===== config.mk =====
export PLATFORM = asap7
export DESIGN_NAME = rect_plotter
export DESIGN_NICKNAME = d
export VERILOG_FILES = /design/src/rtl/rect_plotter_pkg.sv /design/src/rtl/rect_plotter_addr_calc.sv /design/src/rtl/rect_plotter.sv
export SDC_FILE = /design/constraint.sdc
export NUM_CORES = 1
export LEC_CHECK = 0
export BUFFER_PORTS_ARGS = -buffer_cell BUFx2_ASAP7_75t_R
export CAP_MARGIN = 25
export CORE_MARGIN = 1
export CORE_UTILIZATION = 50
export CORNER = TC
export DETAILED_ROUTE_END_ITERATION = 12
export GPL_TIMING_DRIVEN = 0
export PLACE_DENSITY = 0.7
export SLEW_MARGIN = 10
export SYNTH_ARGS = -nofsm -noshare
export SYNTH_HDL_FRONTEND = slang
export SYNTH_HIERARCHICAL = 1
export SYNTH_MINIMUM_KEEP_SIZE = 0
export SYNTH_SLANG_ARGS = --single-unit
export TNS_END_PERCENT = 50

===== constraint.sdc =====
# times in ps, capacitances in fF
create_clock -name i_clk -period 1970 [get_ports i_clk]
set_input_delay 591 -clock i_clk [delete_from_list [all_inputs] [get_ports i_clk]]
set_output_delay 591 -clock i_clk [all_outputs]
set_load 3 [all_outputs]

===== src/rtl/rect_plotter_pkg.sv =====
// Shared constants, FSM encoding and palette for the framebuffer storing-mode path.
package rect_plotter_pkg;
  localparam int H_RES    = 160;
  localparam int V_RES    = 120;
  localparam int ADDR_W   = 15;
  localparam int COLOUR_W = 3;
  localparam int X_W      = 8;
  localparam int Y_W      = 7;

  typedef enum logic [2:0] {
    ST_IDLE  = 3'd0,
    ST_LOAD  = 3'd1,
    ST_DRAW  = 3'd2,
    ST_FLUSH = 3'd3,
    ST_DONE  = 3'd4
  } state_t;

  localparam logic [COLOUR_W-1:0] COL_BACKGROUND = 3'b000;
  localparam logic [COLOUR_W-1:0] COL_DON        = 3'b100;
  localparam logic [COLOUR_W-1:0] COL_KA         = 3'b001;

  // Walk counters are one bit wider than the screen so a rectangle that runs off the edge never wraps back on.
  function automatic logic on_screen(input logic [X_W:0] x, input logic [Y_W:0] y);
    return (x < (X_W+1)'(H_RES)) && (y < (Y_W+1)'(V_RES));
  endfunction
endpackage


===== src/rtl/rect_plotter_addr_calc.sv =====
// Linear framebuffer address y*H_RES + x, built from shifts (160 = 128 + 32).
module fb_addr_calc
  import rect_plotter_pkg::*;
(
  input  logic [X_W-1:0]    i_x,
  input  logic [Y_W-1:0]    i_y,
  output logic [ADDR_W-1:0] o_addr
);
  assign o_addr = (ADDR_W'(i_y) << 7) + (ADDR_W'(i_y) << 5) + ADDR_W'(i_x);
endmodule


===== src/rtl/rect_plotter.sv =====
// Storing-mode writer: walks a rectangle (or the whole screen) row-major and drives the framebuffer write port.
// state | meaning
// IDLE  | waiting for start; VGA_display released
// LOAD  | request latched, muxes claimed; skip to FLUSH on empty rectangle
// DRAW  | one pixel per unstalled cycle, off-screen pixels clipped
// FLUSH | last write lands while the muxes are still held
// DONE  | one-cycle done pulse, muxes released
module rect_plotter
  import rect_plotter_pkg::*;
(
  input  logic                i_clk,
  input  logic                i_rst_n,
  input  logic                i_start,
  input  logic                i_clear,
  input  logic [X_W-1:0]      i_x0,
  input  logic [Y_W-1:0]      i_y0,
  input  logic [X_W-1:0]      i_width,
  input  logic [Y_W-1:0]      i_height,
  input  logic [COLOUR_W-1:0] i_colour,
  input  logic                i_stall,
  output logic                o_busy,
  output logic                o_done,
  output logic                o_vga_display,
  output logic [X_W-1:0]      o_sending_x,
  output logic [Y_W-1:0]      o_sending_y,
  output logic [ADDR_W-1:0]   o_storing_mode_address,
  output logic [COLOUR_W-1:0] o_plot_colour,
  output logic                o_plot
);
  state_t              r_state;
  logic [X_W-1:0]      r_x0;
  logic [Y_W-1:0]      r_y0;
  logic [X_W-1:0]      r_w;
  logic [Y_W-1:0]      r_h;
  logic [COLOUR_W-1:0] r_colour;
  logic [X_W:0]        r_x;
  logic [Y_W:0]        r_y;
  logic [ADDR_W-1:0]   r_addr;
  logic                r_busy;
  logic                r_done;
  logic                r_vga;
  logic                r_plot;

  logic [X_W:0]        w_x_end;
  logic [Y_W:0]        w_y_end;
  logic [X_W:0]        w_nx;
  logic [Y_W:0]        w_ny;
  logic                w_last;
  logic [ADDR_W-1:0]   w_addr;

  assign w_x_end = {1'b0, r_x0} + {1'b0, r_w} - (X_W+1)'(1);
  assign w_y_end = {1'b0, r_y0} + {1'b0, r_h} - (Y_W+1)'(1);
  assign w_last  = (r_x == w_x_end) && (r_y == w_y_end);

  always_comb begin
    w_nx = r_x;
    w_ny = r_y;
    if (r_state == ST_LOAD) begin
      w_nx = {1'b0, r_x0};
      w_ny = {1'b0, r_y0};
    end else if (r_x == w_x_end) begin
      w_nx = {1'b0, r_x0};
      w_ny = r_y + (Y_W+1)'(1);
    end else begin
      w_nx = r_x + (X_W+1)'(1);
    end
  end

  // Address is computed from the next pixel so it is registered in step with sending_X/Y.
  fb_addr_calc u_addr (
    .i_x    (w_nx[X_W-1:0]),
    .i_y    (w_ny[Y_W-1:0]),
    .o_addr (w_addr)
  );

  always_ff @(posedge i_clk or negedge i_rst_n) begin
    if (!i_rst_n) begin
      r_state  <= ST_IDLE;
      r_x0     <= '0;
      r_y0     <= '0;
      r_w      <= '0;
      r_h      <= '0;
      r_colour <= '0;
      r_x      <= '0;
      r_y      <= '0;
      r_addr   <= '0;
      r_busy   <= 1'b0;
      r_done   <= 1'b0;
      r_vga    <= 1'b0;
      r_plot   <= 1'b0;
    end else begin
      r_done <= 1'b0;
      unique case (r_state)
        ST_IDLE: begin
          if (i_start) begin
            r_state  <= ST_LOAD;
            r_busy   <= 1'b1;
            r_vga    <= 1'b1;
            r_colour <= i_colour;
            if (i_clear) begin
              r_x0 <= '0;
              r_y0 <= '0;
              r_w  <= X_W'(H_RES);
              r_h  <= Y_W'(V_RES);
            end else begin
              r_x0 <= i_x0;
              r_y0 <= i_y0;
              r_w  <= i_width;
              r_h  <= i_height;
            end
          end
        end
        ST_LOAD: begin
          if ((r_w == '0) || (r_h == '0)) begin
            r_state <= ST_FLUSH;
          end else begin
            r_state <= ST_DRAW;
            r_x     <= w_nx;
            r_y     <= w_ny;
            r_addr  <= w_addr;
            r_plot  <= on_screen(w_nx, w_ny);
          end
        end
        ST_DRAW: begin
          if (i_stall) begin
            r_plot <= 1'b0;
          end else if (w_last) begin
            r_state <= ST_FLUSH;
            r_plot  <= 1'b0;
          end else begin
            r_x    <= w_nx;
            r_y    <= w_ny;
            r_addr <= w_addr;
            r_plot <= on_screen(w_nx, w_ny);
          end
        end
        ST_FLUSH: begin
          r_state <= ST_DONE;
          r_busy  <= 1'b0;
          r_vga   <= 1'b0;
          r_done  <= 1'b1;
        end
        ST_DONE: begin
          r_state <= ST_IDLE;
        end
        default: begin
          r_state <= ST_IDLE;
        end
      endcase
    end
  end

  assign o_busy                 = r_busy;
  assign o_done                 = r_done;
  assign o_vga_display          = r_vga;
  assign o_sending_x            = r_x[X_W-1:0];
  assign o_sending_y            = r_y[Y_W-1:0];
  assign o_storing_mode_address = r_addr;
  assign o_plot_colour          = r_colour;
  assign o_plot                 = r_plot;
endmodule

Yosys cells after proc, flatten, opt, wreduce, memory -nomap -nowiden
Cells that the tools add are included.
Widths: inputs -> output; s select.
{"block": "word_totals", "elab_cells": 77, "regBits": 71, "out_inout_bits": 37}
{"block": "classes", "eq_ne": 10, "n_lt_le_gt_ge": 2, "muxes": 32, "n_addsub": 8, "n_reduce_logical": 13}
{"operator": "$mux 8", "count": 7}
{"operator": "$mux 15", "count": 3}
{"operator": "$mux 9", "count": 5}
{"operator": "$pmux 15 s2", "count": 1}
{"operator": "$pmux 9 s2", "count": 1}
{"operator": "$pmux 8 s2", "count": 1}
{"operator": "$add 14x12->15", "count": 1}
{"operator": "$add 15x8->15", "count": 1}
{"operator": "$mux 7", "count": 2}
{"operator": "$pmux 3 s4", "count": 1}
{"operator": "$ne 2x2->1 const B", "count": 5}
{"operator": "$add 8x8->9", "count": 1}
{"operator": "$add 9x1->9 const B", "count": 1}
{"operator": "$eq 9x9->1", "count": 1}
{"operator": "$lt 9x8->1 const B", "count": 1}
{"operator": "$mux 3", "count": 3}
{"operator": "$sub 9x1->9 const B", "count": 1}
{"operator": "$add 7x7->8", "count": 1}
{"operator": "$add 8x1->8 const B", "count": 1}
{"operator": "$eq 8x8->1", "count": 1}
{"operator": "$logic_not 8->1", "count": 1}
{"operator": "$lt 8x7->1 const B", "count": 1}
{"operator": "$sub 8x1->8 const B", "count": 1}
{"operator": "$logic_not 7->1", "count": 1}
{"operator": "11 further kinds", "count": 22}

Logic depth before layout (Yosys ltp)
Gate-level depths: netlist (run 1).
{"block": "depth", "depth_word": 10, "depth_mapped": 22, "ltp_nobuf": 20}

Modules after synthesis
The synthesis (run 1) kept the hierarchy.
{"mod": "rect_plotter", "seq_area_each_um2": 26.915, "area_per_inst_um2": 77.405, "n_inst": 1, "cells_per_inst": 587}
{"mod": "fb_addr_calc", "seq_area_each_um2": 0.000, "area_per_inst_um2": 9.885, "n_inst": 1, "cells_per_inst": 91}

Worst setup path after synthesis (run 1)
OpenSTA, ideal clock, no wires.
{"block": "synth_timing", "path_kind": "register to register", "start": "register r_w[1]", "end": "register r_addr[10], in the netlist o_storing_mode_address[10]", "required_time_ps": 1950.8, "path_slack_ps": 1155.7, "path_buffers": 0, "arrival_ps": 795.1, "stages_incl_launch_ff": 21, "cell_sequence": "DFFASRHQNx1 -> XNOR2x2 -> AND2x2 -> FAx1 -> XNOR2x2 -> XNOR2x2 -> OR3x1 -> AOI211x1 -> AND5x1 -> XNOR2x2 -> AO21x1 -> INVx1 -> FAx1 -> FAx1 -> INVx1 -> OA21x2 -> AO21x1 -> AO22x1 -> XNOR2x2 -> AND2x2 -> AO21x1"}
{"block": "synth_via", "elab_chain_cells": 10, "word_cells_on_any_way": 19, "cone_classes": "4 x add/sub; 3 x eq/ne; 8 x mux; 4 x reduce/logical"}
{"element": "start: declaration", "line_no": "rect_plotter.sv:33", "text": "logic [X_W-1:0] r_w;"}
{"element": "start signal: assignment", "line_no": "rect_plotter.sv:103", "text": "r_w <= X_W'(H_RES);"}
{"element": "start signal: assignment", "line_no": "rect_plotter.sv:108", "text": "r_w <= i_width;"}
{"element": "$add 8x8->9 (*)", "line_no": "rect_plotter.sv:51", "text": "assign w_x_end = {1'b0, r_x0} + {1'b0, r_w} - (X_W+1)'(1);"}
{"element": "$sub 9x1->9 (*)", "line_no": "rect_plotter.sv:51"}
{"element": "$eq 9x9->1 (*)", "line_no": "rect_plotter.sv:61", "text": "end else if (r_x == w_x_end) begin"}
{"element": "$mux 8 (*)", "line_no": "rect_plotter.sv:61"}
{"element": "$mux 8 (*)", "line_no": "rect_plotter.sv:58", "text": "if (r_state == ST_LOAD) begin"}
{"element": "net w_ny[2]", "line_no": "rect_plotter.sv:47", "text": "logic [Y_W:0] w_ny;"}
{"element": "$add 14x12->15 (*)", "line_no": "rect_plotter_addr_calc.sv:9", "text": "assign o_addr = (ADDR_W'(i_y) << 7) + (ADDR_W'(i_y) << 5) + ADDR_W'(i_x);"}
{"element": "$add 15x8->15 (*)", "line_no": "rect_plotter_addr_calc.sv:9"}
{"element": "net w_addr[10]", "line_no": "rect_plotter.sv:49", "text": "logic [ADDR_W-1:0] w_addr;"}
{"element": "$mux 15", "line_no": "rect_plotter.sv:127", "text": "end else if (w_last) begin"}
{"element": "$mux 15", "line_no": "rect_plotter.sv:125", "text": "if (i_stall) begin"}
{"element": "$pmux 15 s2 (*)", "line_no": "rect_plotter.sv:93", "text": "unique case (r_state)"}
{"element": "end signal: assignment", "line_no": "rect_plotter.sv:120", "text": "r_addr <= w_addr;"}
{"element": "end signal: assignment", "line_no": "rect_plotter.sv:133", "text": "r_addr <= w_addr;"}
{"element": "end: declaration", "line_no": "rect_plotter.sv:38", "text": "logic [ADDR_W-1:0] r_addr;"}
The timed path passes the listed nets; every way through them passes the cells marked *. The select of a mux whose other input is x is not followed.
A chain may end at the register's enable or synchronous reset.

Final worst setup path (run 1)
Ends and elaborated chain as after synthesis.

==> flow_summary.ini, run 1 <==
[run_status]
status = complete, no violations

[timing]
finalSetupViolations = 0
slew_violations = 0
timing.setup.tns_ps = 0
fmax_ghz = 1.11
final.period_utilization_pct = 45.8
rsz_0062_raised_after_global_routing = no
period_needed_ps = 902
clock-skew-final_ps = 4.87
worst_pin_slew_ps = 171
max-slew-margin-rel_pct = 46.7
final_hold_fails = 0

[detailed_routing]
viasPerCell = 6.77
number_of_drc_violations_after_detailed_routing = 0
detailedRoute.firstPassIterationCount = 4
routed_wl_mm = 1.72
initialDrtViolationCount = 203
ant_nets = 0
route.detailed.wl_per_inst_um = 1.84
vias = 6332

[setup_path]
rr_endpoint = o_storing_mode_address[10]
critical-path-slowest-cell = FAx1
timing.critical_path.to_type = flop
cp_max_fo = 7
timing.reg2reg.worst_path_depth = 20
worst_setup_path_category = reg2reg
reg2reg_from = r_w[1]
cp.buffers_inverters = 2
critPathArrivalTime_ps = 951
worst_path_most_repeated_cell = XNOR2x2
setup.reg_to_reg.worst_slack_ps = 1068
worst_path_dominant_cell_family = adder cells
critical_path_required_time_ps = 2018
critical_path_max_stage_delay_ps = 133
setup.worst_path.start_class = flop
critical_path.cell_chain = XNOR2x2 > AND2x2 > FAx1 > XNOR2x2 > XNOR2x2 > OR3x1 > AOI211x1 > AND3x1 > XNOR2x2 > AO21x1 > INVx1 > FAx1 > FAx1 > INVx1 > OA21x2 > AO21x1 > AO22x1 > XNOR2x2 > AND2x2 > AO21x1

[place]
port_buffers = 74
gp_congestion = 0.568
dp_hpwl_mm = 1.41

[cells_and_area]
antennaDiodeCount = 0
flow.area_growth_from_synthesis_pct = 15.5
finalNetCount = 881
final_layout_size_suffix_gt1_share_pct = 38.1

[clock_network]
post_cts_hold_buffer_count = 0
cts-htree-levels = 3
clk_transition_reported_paths_ps = 26
cts.repair_timing.setup_buffer_count = 0
cts_root_buf = BUFx4
clock_sinks = 71
cts_tree = built
numCtsBuffers = 9
clk_path_buf_depth = 2
clock_latency_late_sink_ps = 66
cts_resized = 0

[floorplanning]
initial_core_util_pct = 51.1
num_rows = 48
top_level_ports = 75
coreArea_um2 = 171
floorplan.die.width_um = 15.2
die_height_um = 15.2
die-area_um2 = 231

[worst_hold_path]
min-delay-path-class = reg2reg
hp-start = o_vga_display
hold_path_end = o_vga_display
hold_path_depth = 1

[synth]
synth_cell_type_count = 40
yosysWarnings = 33
synth-seq-area-share_pct = 30.8
synthesis.instances = 678
ys_seq_elements = 71
syn_avg_cell_area_um2 = 0.129
post_synth_instance_area_um2 = 87.3

[global_routing]
grt_first_pass_wirelength_mm = 2.85
number_of_global_route_vias_before_repair = 6090
global_route.overflow_total = 0
grt_usage_pct = 9.45
maximum_number_of_pins_on_one_net_before_global_route_repair = 37

[flow_run]
drv_cap = 0
==> stage by stage <==
step | hold WS [ps] | setup slack (ps) | util (%) | instance area [µm²] | instances
2_1_floorplan | 55.1 | 1156 | - | 90.4 | 748
3_3_place_gp | 56.9 | 1091 | 57.7 | 98.5 | 918
3_5_place_dp | 58.3 | 1075 | 57.9 | 98.9 | 919
4_1_cts | 57.5 | 1069 | 59.0 | 101 | 935
5_1_grt | 59.9 | 1034 | 59.0 | 101 | 935
6_report | 57.0 | 1068 | 59.0 | 101 | 935
==> area by class of cell <==
type,instances,area [µm²]
fill,955,69.9
multi-input combinational,456,51.9
sequential,71,26.9
timing repair buffer,75,5.73
inverter,100,4.37
buffer,50,4.02
tie,71,3.11
tap,96,2.80
clock buffer,12,1.53
clock inverter,4,0.408
==> layout by cell type, fill, tap and decap left out, types with 6 or more instances in the layout <==
cell type	n
XNOR2x2	48
BUFx3	7
TIEHIx1	71
XOR2x2	18
NAND3x1	6
OA21x2	32
NAND2x1	41
OA211x2	6
AO21x1	67
OAI21x1	7
OR4x1	6
AO211x2	6
AND3x1	48
AND5x1	6
DFFASRHQNx1	71
AND2x2	47
OR3x1	30
INVx1	100
OR2x2	7
BUFx4	9
FAx1	9
AND4x1	15
BUFx2	113
NOR2x1	7
==> synth_stat cells <==
master | number | area [µm²]
INVx1 | 100 | 4.37
DFFASRHQNx1 | 71 | 26.9
AO21x1 | 67 | 5.86
AND3x1 | 48 | 4.20
XNOR2x2 | 48 | 7.70
AND2x2 | 47 | 4.11
NAND2x1 | 41 | 3.59
BUFx2 | 40 | 2.92
OA21x2 | 32 | 3.27
OR3x1 | 30 | 2.62
XOR2x2 | 18 | 2.89
AND4x1 | 15 | 1.53
FAx1 | 9 | 1.84
NOR2x1 | 7 | 0.612
OAI21x1 | 7 | 0.816
OR2x2 | 7 | 0.612
AND5x1 | 6 | 0.700
AO211x2 | 6 | 1.40
BUFx3 | 6 | 0.525
NAND3x1 | 6 | 0.962
OA211x2 | 6 | 0.700
OR4x1 | 6 | 0.612
AO221x1 | 5 | 0.729
AO31x2 | 5 | 1.17
AO32x1 | 5 | 0.583
AOI21x1 | 5 | 0.583
NOR3x1 | 5 | 0.802
OA31x2 | 5 | 1.09
BUFx6f | 4 | 0.583
OR5x1 | 4 | 0.467
AO22x1 | 3 | 0.394
AOI211x1 | 3 | 0.525
AOI22x1 | 2 | 0.292
MAJx2 | 2 | 0.262
XNOR2x1 | 2 | 0.350
AO33x2 | 1 | 0.146
OA221x2 | 1 | 0.233
OA22x2 | 1 | 0.146
OAI22x1 | 1 | 0.146
TIEHIx1 | 1 | 0.0437
==> flip-flops by register name (all words and copies together) (netlist names) <==
signal and cells:
r_y0 7, r_state 3, o_done 1, o_vga_display 1
o_plot_colour 3, o_plot 1, o_storing_mode_address 15, r_h 7
r_w 8, r_y 8, r_x 9, r_x0 8
==> cell families (layout without fill, tap and decap cells) <==
| family | count (synthesis) | count (layout) | share of synthesized area, % |
|---|---|---|---|
| fa+ha+maj | 11 | 11 | 2.41 |
| other cells | 1 | 71 | 0.0501 |
| compound gates | 155 | 155 | 20.7 |
| buf+inv | 150 | 241 | 9.62 |
| xor+xnor | 68 | 68 | 12.5 |
| flops | 71 | 71 | 30.8 |
| simple gates | 222 | 222 | 23.9 |
==> metal layers <==
metal,GRT usage [%],wire length (µm),vias to the layer above
M1,-,-,2481
M2,20.7,661,3511
M3,20.1,883,287
M4,2.66,130,53
M5,2.38,48,0
M6,0,0,0
M7,0,0,-
==> worst max-delay path by stage <==
stage,from,to,slack (ps),depth (start not counted)
after global routing,r_w[1],o_storing_mode_address[10],1034,20
after detailed placement,r_w[1],o_storing_mode_address[10],1075,20
after CTS,r_w[1],o_storing_mode_address[10],1069,20
after floorplan,r_w[1],o_storing_mode_address[10],1156,20
after global placement,r_w[1],o_storing_mode_address[10],1091,20
final,r_w[1],o_storing_mode_address[10],1068,20
Power of run 1 is left out: the tool's default activity adds up to more than one toggle a clock period on the data nets, which glitch-free logic cannot reach.
==> inputs of run 2 (changes only) <==
Clock period 1970 ps to 880 ps, I/O delays scaled along.
==> run 2 against run 1 <==
- register-to-register slack got worse by 980 ps
- largest cell class unchanged
- global-route usage about the same
- clock skew increased by 0.11 ps
- hold slack about the same
- clock-buffer cell count unchanged
- via count increased by 1.2%
- core utilization increased by 0.10 points
- critical path depth increased by 1
- die area unchanged
- cell area increased by 0.17%
- highest routed layer unchanged
- critical endpoint unchanged
- setup slack got worse by 980 ps
==> flow_summary.ini, run 2 (synthesis gave the netlist of run 1 again) <==
[setup_path]
critPathArrivalTime_ps = 838
setup.reg_to_reg.worst_slack_ps = 90
critical_path_required_time_ps = 929
crit_cells = 21
timing.reg2reg.worst_path_depth = 21
timing.critical_path.to_type = flop
cp-startpoint = r_w[1]
rr_endpoint = o_storing_mode_address[10]
worst_setup_path_category = reg2reg
critical_path.endpoint = o_storing_mode_address[10]
critical_path_max_stage_delay_ps = 77
worst_path_dominant_cell_family = XOR/XNOR gates
critical-path-slowest-cell = DFFASRHQNx1
setup.worst_path.start_class = flop
worst_path_most_repeated_cell = XNOR2x2
cp.buffers_inverters = 3
cp_max_fo = 7
reg2reg_from = r_w[1]
critical_path.cell_chain = XNOR2x2 > AND2x2 > FAx1 > XNOR2x2 > XNOR2x2 > OR3x1 > AOI211x1 > AND3x1 > XNOR2x2 > AO21x1 > INVx1 > FAx1 > BUFx3 > FAx1 > INVx1 > OA21x2 > AO21x1 > AO22x1 > XNOR2x2 > AND2x2 > AO21x1

[place]
dpl_cell_area_um2 = 98.9
gp_congestion = 0.568
dp_worst_setup_slack_ps = -15.1
dp_hpwl_mm = 1.41
port_buffers = 74

[detailed_routing]
initialDrtViolationCount = 192
route.detailed.wl_per_inst_um = 1.84
number_of_drc_violations_after_detailed_routing = 0
routed-wl-m3_um = 887
ant_nets = 0
routed_wl_mm = 1.72
vias = 6406
total_length_of_routed_m4_wires_um = 139
detail_route.wirelength.m2_um = 650
route.top_layer_used = M5
detailedRoute.firstPassIterationCount = 4
viasPerCell = 6.84

[cells_and_area]
finish.utilization_pct = 59.1
post-route-cell-area_um2 = 101
antennaDiodeCount = 0
most-common-layout-cells = BUFx2 (113), INVx1 (100), DFFASRHQNx1 (71), TIEHIx1 (71), AO21x1 (67)
flow.area_growth_from_synthesis_pct = 15.7
mostFrequentLayoutCell = BUFx2
final_layout_size_suffix_gt1_share_pct = 38.3
finalNetCount = 883
largest_register_ffs = 15

[clock_network]
post_cts_hold_buffer_count = 0
clock_latency_late_sink_ps = 66
clock_sinks = 71
clk_transition_reported_paths_ps = 26
clk_path_buf_depth = 2
cts_resized = 0
cts_tree = built
cts-htree-levels = 3
numCtsBuffers = 9
cts_root_buf = BUFx4
cts.repair_timing.setup_buffer_count = 2

[timing]
finalSetupViolations = 0
period_needed_ps = 790
timing.setup.tns_ps = 0
final.period_utilization_pct = 89.8
worst_pin_slew_ps = 118
layout_setup_ws_ps = 90.2
clock-skew-final_ps = 4.98
slew_violations = 0
final_hold_fails = 0
rsz_0062_raised_after_global_routing = no
max-slew-margin-rel_pct = 63.1
fmax_ghz = 1.27

[floorplanning]
num_rows = 48
floorplan.die.width_um = 15.2
die_height_um = 15.2
die-area_um2 = 231
coreArea_um2 = 171
top_level_ports = 75
initial_core_util_pct = 51.1

[global_routing]
global_route.overflow_total = 0
number_of_global_route_vias_before_repair = 6102
maximum_number_of_pins_on_one_net_before_global_route_repair = 37
grt_first_pass_wirelength_mm = 2.85
grt_usage_pct = 9.46

[run_status]
status = complete, no violations

[flow_run]
drv_cap = 0

[worst_hold_path]
min-delay-path-class = reg2reg
==> run 2: changes by cell type in the layout (fill, tap and decap cells not counted) <==
cell	change
BUFx3	+2
==> run 2: metrics by stage <==
| step | std cells | hold WS (ps) |
|---|---|---|
| after floorplan | 748 | 55.1 |
| after global placement | 918 | 56.9 |
| after detailed placement | 919 | 58.3 |
| after CTS | 937 | 57.5 |
| after global routing | 937 | 59.9 |
| final | 937 | 56.9 |
==> run 2: worst min path at each step <==
stage,from,to,slack (ps),depth (start not counted)
after global placement,o_vga_display,o_vga_display,57,1
after floorplan,o_vga_display,o_vga_display,55,1
after global routing,o_vga_display,o_vga_display,60,1
after detailed placement,o_vga_display,o_vga_display,58,1
final,o_vga_display,o_vga_display,57,1
after CTS,o_vga_display,o_vga_display,57,1
==> run 2: final cells by class <==
| class | count | area [µm²] |
|---|---|---|
| Sequential cell | 71 | 26.9 |
| Fill cell | 952 | 69.8 |
| Multi-Input combinational cell | 456 | 51.9 |
| Inverter | 100 | 4.37 |
| Tie cell | 71 | 3.11 |
| Clock buffer | 12 | 1.53 |
| Timing Repair Buffer | 77 | 5.90 |
| Buffer | 50 | 4.02 |
| Tap cell | 96 | 2.80 |
| Clock inverter | 4 | 0.408 |
==> run 2: layer usage <==
metal	global-route usage [%]	vias up
M5	2.38	0
M1	-	2485
M4	2.66	57
M7	0	-
M3	20.2	318
M6	0	0
M2	20.7	3546
Power of run 2 is left out for the same reason.
==> inputs of run 3 (changes only) <==
Settings changed: CORE_MARGIN 1 to 1.2, CTS_CLUSTER_SIZE set to 25.
==> run 3 against run 2 <==
- hold slack lost 0.35 ps
- non-clock buffer count grew 1
- fmax shrank 0.11%
- flip-flop and latch count is the same
- cell count grew 0.11%
- global-route usage shrank 0.49 points
- wire length grew 2.3%
- clock skew shrank 0.74 ps
- die area grew 5.3%
- critical endpoint unchanged
==> flow_summary.ini, run 3 (synthesis gave the netlist of run 1 again) <==
[run_status]
status = complete, no violations

[setup_path]
worst_setup_path_category = reg2reg
timing.reg2reg.worst_path_depth = 21
critical_path.cell_chain = XNOR2x2 > AND2x2 > FAx1 > XNOR2x2 > XNOR2x2 > OR3x1 > AOI211x1 > AND3x1 > XNOR2x2 > AO21x1 > INVx1 > FAx1 > BUFx3 > FAx1 > INVx1 > OA21x2 > AO21x1 > AO22x1 > XNOR2x2 > AND2x2 > AO21x1
critical_path_max_stage_delay_ps = 78
critical_path_required_time_ps = 928
critPathArrivalTime_ps = 839
timing.critical_path.to_type = flop
critical-path-slowest-cell = DFFASRHQNx1
reg2reg_from = r_w[1]
worst_path_most_repeated_cell = XNOR2x2
rr_endpoint = o_storing_mode_address[10]
setup.reg_to_reg.worst_slack_ps = 89
cp_max_fo = 7
setup.worst_path.start_class = flop

[timing]
final.period_utilization_pct = 89.8
hold-worst-slack_ps = 56.6
slew_violations = 0
period_needed_ps = 791
finalSetupViolations = 0
rsz_0062_raised_after_global_routing = no
final_hold_fails = 0
clock-skew-final_ps = 4.24
fmax_ghz = 1.26
max-slew-margin-rel_pct = 73.5
worst_pin_slew_ps = 84.8

[floorplanning]
die_height_um = 15.6
top_level_ports = 75
floorplan.die.width_um = 15.6
die-area_um2 = 244
num_rows = 48
coreArea_um2 = 170
initial_core_util_pct = 51.3

[clock_network]
cts_resized = 0
cts_root_buf = BUFx4
clk_transition_reported_paths_ps = 26
cts-htree-levels = 3
cts.repair_timing.setup_buffer_count = 2
numCtsBuffers = 9
cts_tree = built
post_cts_hold_buffer_count = 0
clock_latency_late_sink_ps = 65
clock_sinks = 71
clk_path_buf_depth = 2

[cells_and_area]
post-route-cell-area_um2 = 101
final_layout_size_suffix_gt1_share_pct = 38.4
finalNetCount = 884
layoutNonFillerInstCount = 938
largest_register_ffs = 15
mostFrequentLayoutCell = BUFx2
finish.utilization_pct = 59.4
antennaDiodeCount = 0
most-common-layout-cells = BUFx2 (113), INVx1 (100), DFFASRHQNx1 (71), TIEHIx1 (71), AO21x1 (67)
flow.area_growth_from_synthesis_pct = 15.7

[place]
dp_hpwl_mm = 1.43
dpl_cell_area_um2 = 98.6
gp_congestion = 0.541
port_buffers = 74
place.detailed.instances = 918

[detailed_routing]
ant_nets = 0
detailedRoute.firstPassIterationCount = 4
vias = 6311
viasPerCell = 6.73
number_of_drc_violations_after_detailed_routing = 0
route.detailed.wl_per_inst_um = 1.88
initialDrtViolationCount = 188
routed_wl_mm = 1.76

[worst_hold_path]
hp-start = o_vga_display
hold_path_depth = 1
min-delay-path-class = reg2reg
hold_path_end = o_vga_display

[flow_run]
drv_cap = 0

[global_routing]
global_route.overflow_total = 0
grt_usage_pct = 8.97
grt_first_pass_wirelength_mm = 2.87
maximum_number_of_pins_on_one_net_before_global_route_repair = 72
number_of_global_route_vias_before_repair = 6098
==> run 3: worst max-delay path: cells and delay by family, from the launching register on <==
kind                       cells  cell delay, ps
buffers and inverters          3              73
xor gates and xnor gates       5             189
AOI/OAI and AO/OA              6             181
DFF                            1              78
and+or+nand+nor                4             134
adders and majority gates      3             114
==> run 3: metrics by stage <==
stage	setup WS (ps)	TNS, ps
after floorplan	65.7	0
after global placement	-0.567	-0.567
after detailed placement	-17.0	-25.2
after CTS	93.7	0
after global routing	66.8	0
final	89.3	0
==> run 3: final cells by class <==
class                   instances  area [µm²]
fillers                       954        69.1
multi-input cells             456        51.9
flip-flops and latches         71        26.9
repair buffers                 78        6.17
inverters                     100        4.37
plain buffers                  50        4.02
tie cells                      71        3.11
well taps                      96        2.80
clock buffers                  10        1.12
clock inverters                 6       0.525
==> run 3: worst max path at each step <==
stage                     startpoint                    endpoint  slack, ps  cells after the start
after detailed placement      r_w[1]  o_storing_mode_address[10]        -17                     20
after CTS                     r_w[1]  o_storing_mode_address[10]         94                     21
after global placement        r_w[1]  o_storing_mode_address[10]       -0.6                     20
final                         r_w[1]  o_storing_mode_address[10]         89                     21
after floorplan               r_w[1]  o_storing_mode_address[10]         66                     20
after global routing          r_w[0]  o_storing_mode_address[10]         67                     21
==> run 3: routing by layer <==
| metal | wire, µm | up-vias | global-route usage, % |
|---|---|---|---|
| M1 | - | 2487 | - |
| M4 | 128 | 46 | 2.53 |
| M5 | 40 | 0 | 2.02 |
| M2 | 678 | 3488 | 19.6 |
| M3 | 916 | 290 | 19.3 |
| M7 | 0 | - | 0 |
| M6 | 0 | 0 | 0 |
Power of run 3 is left out for the same reason.
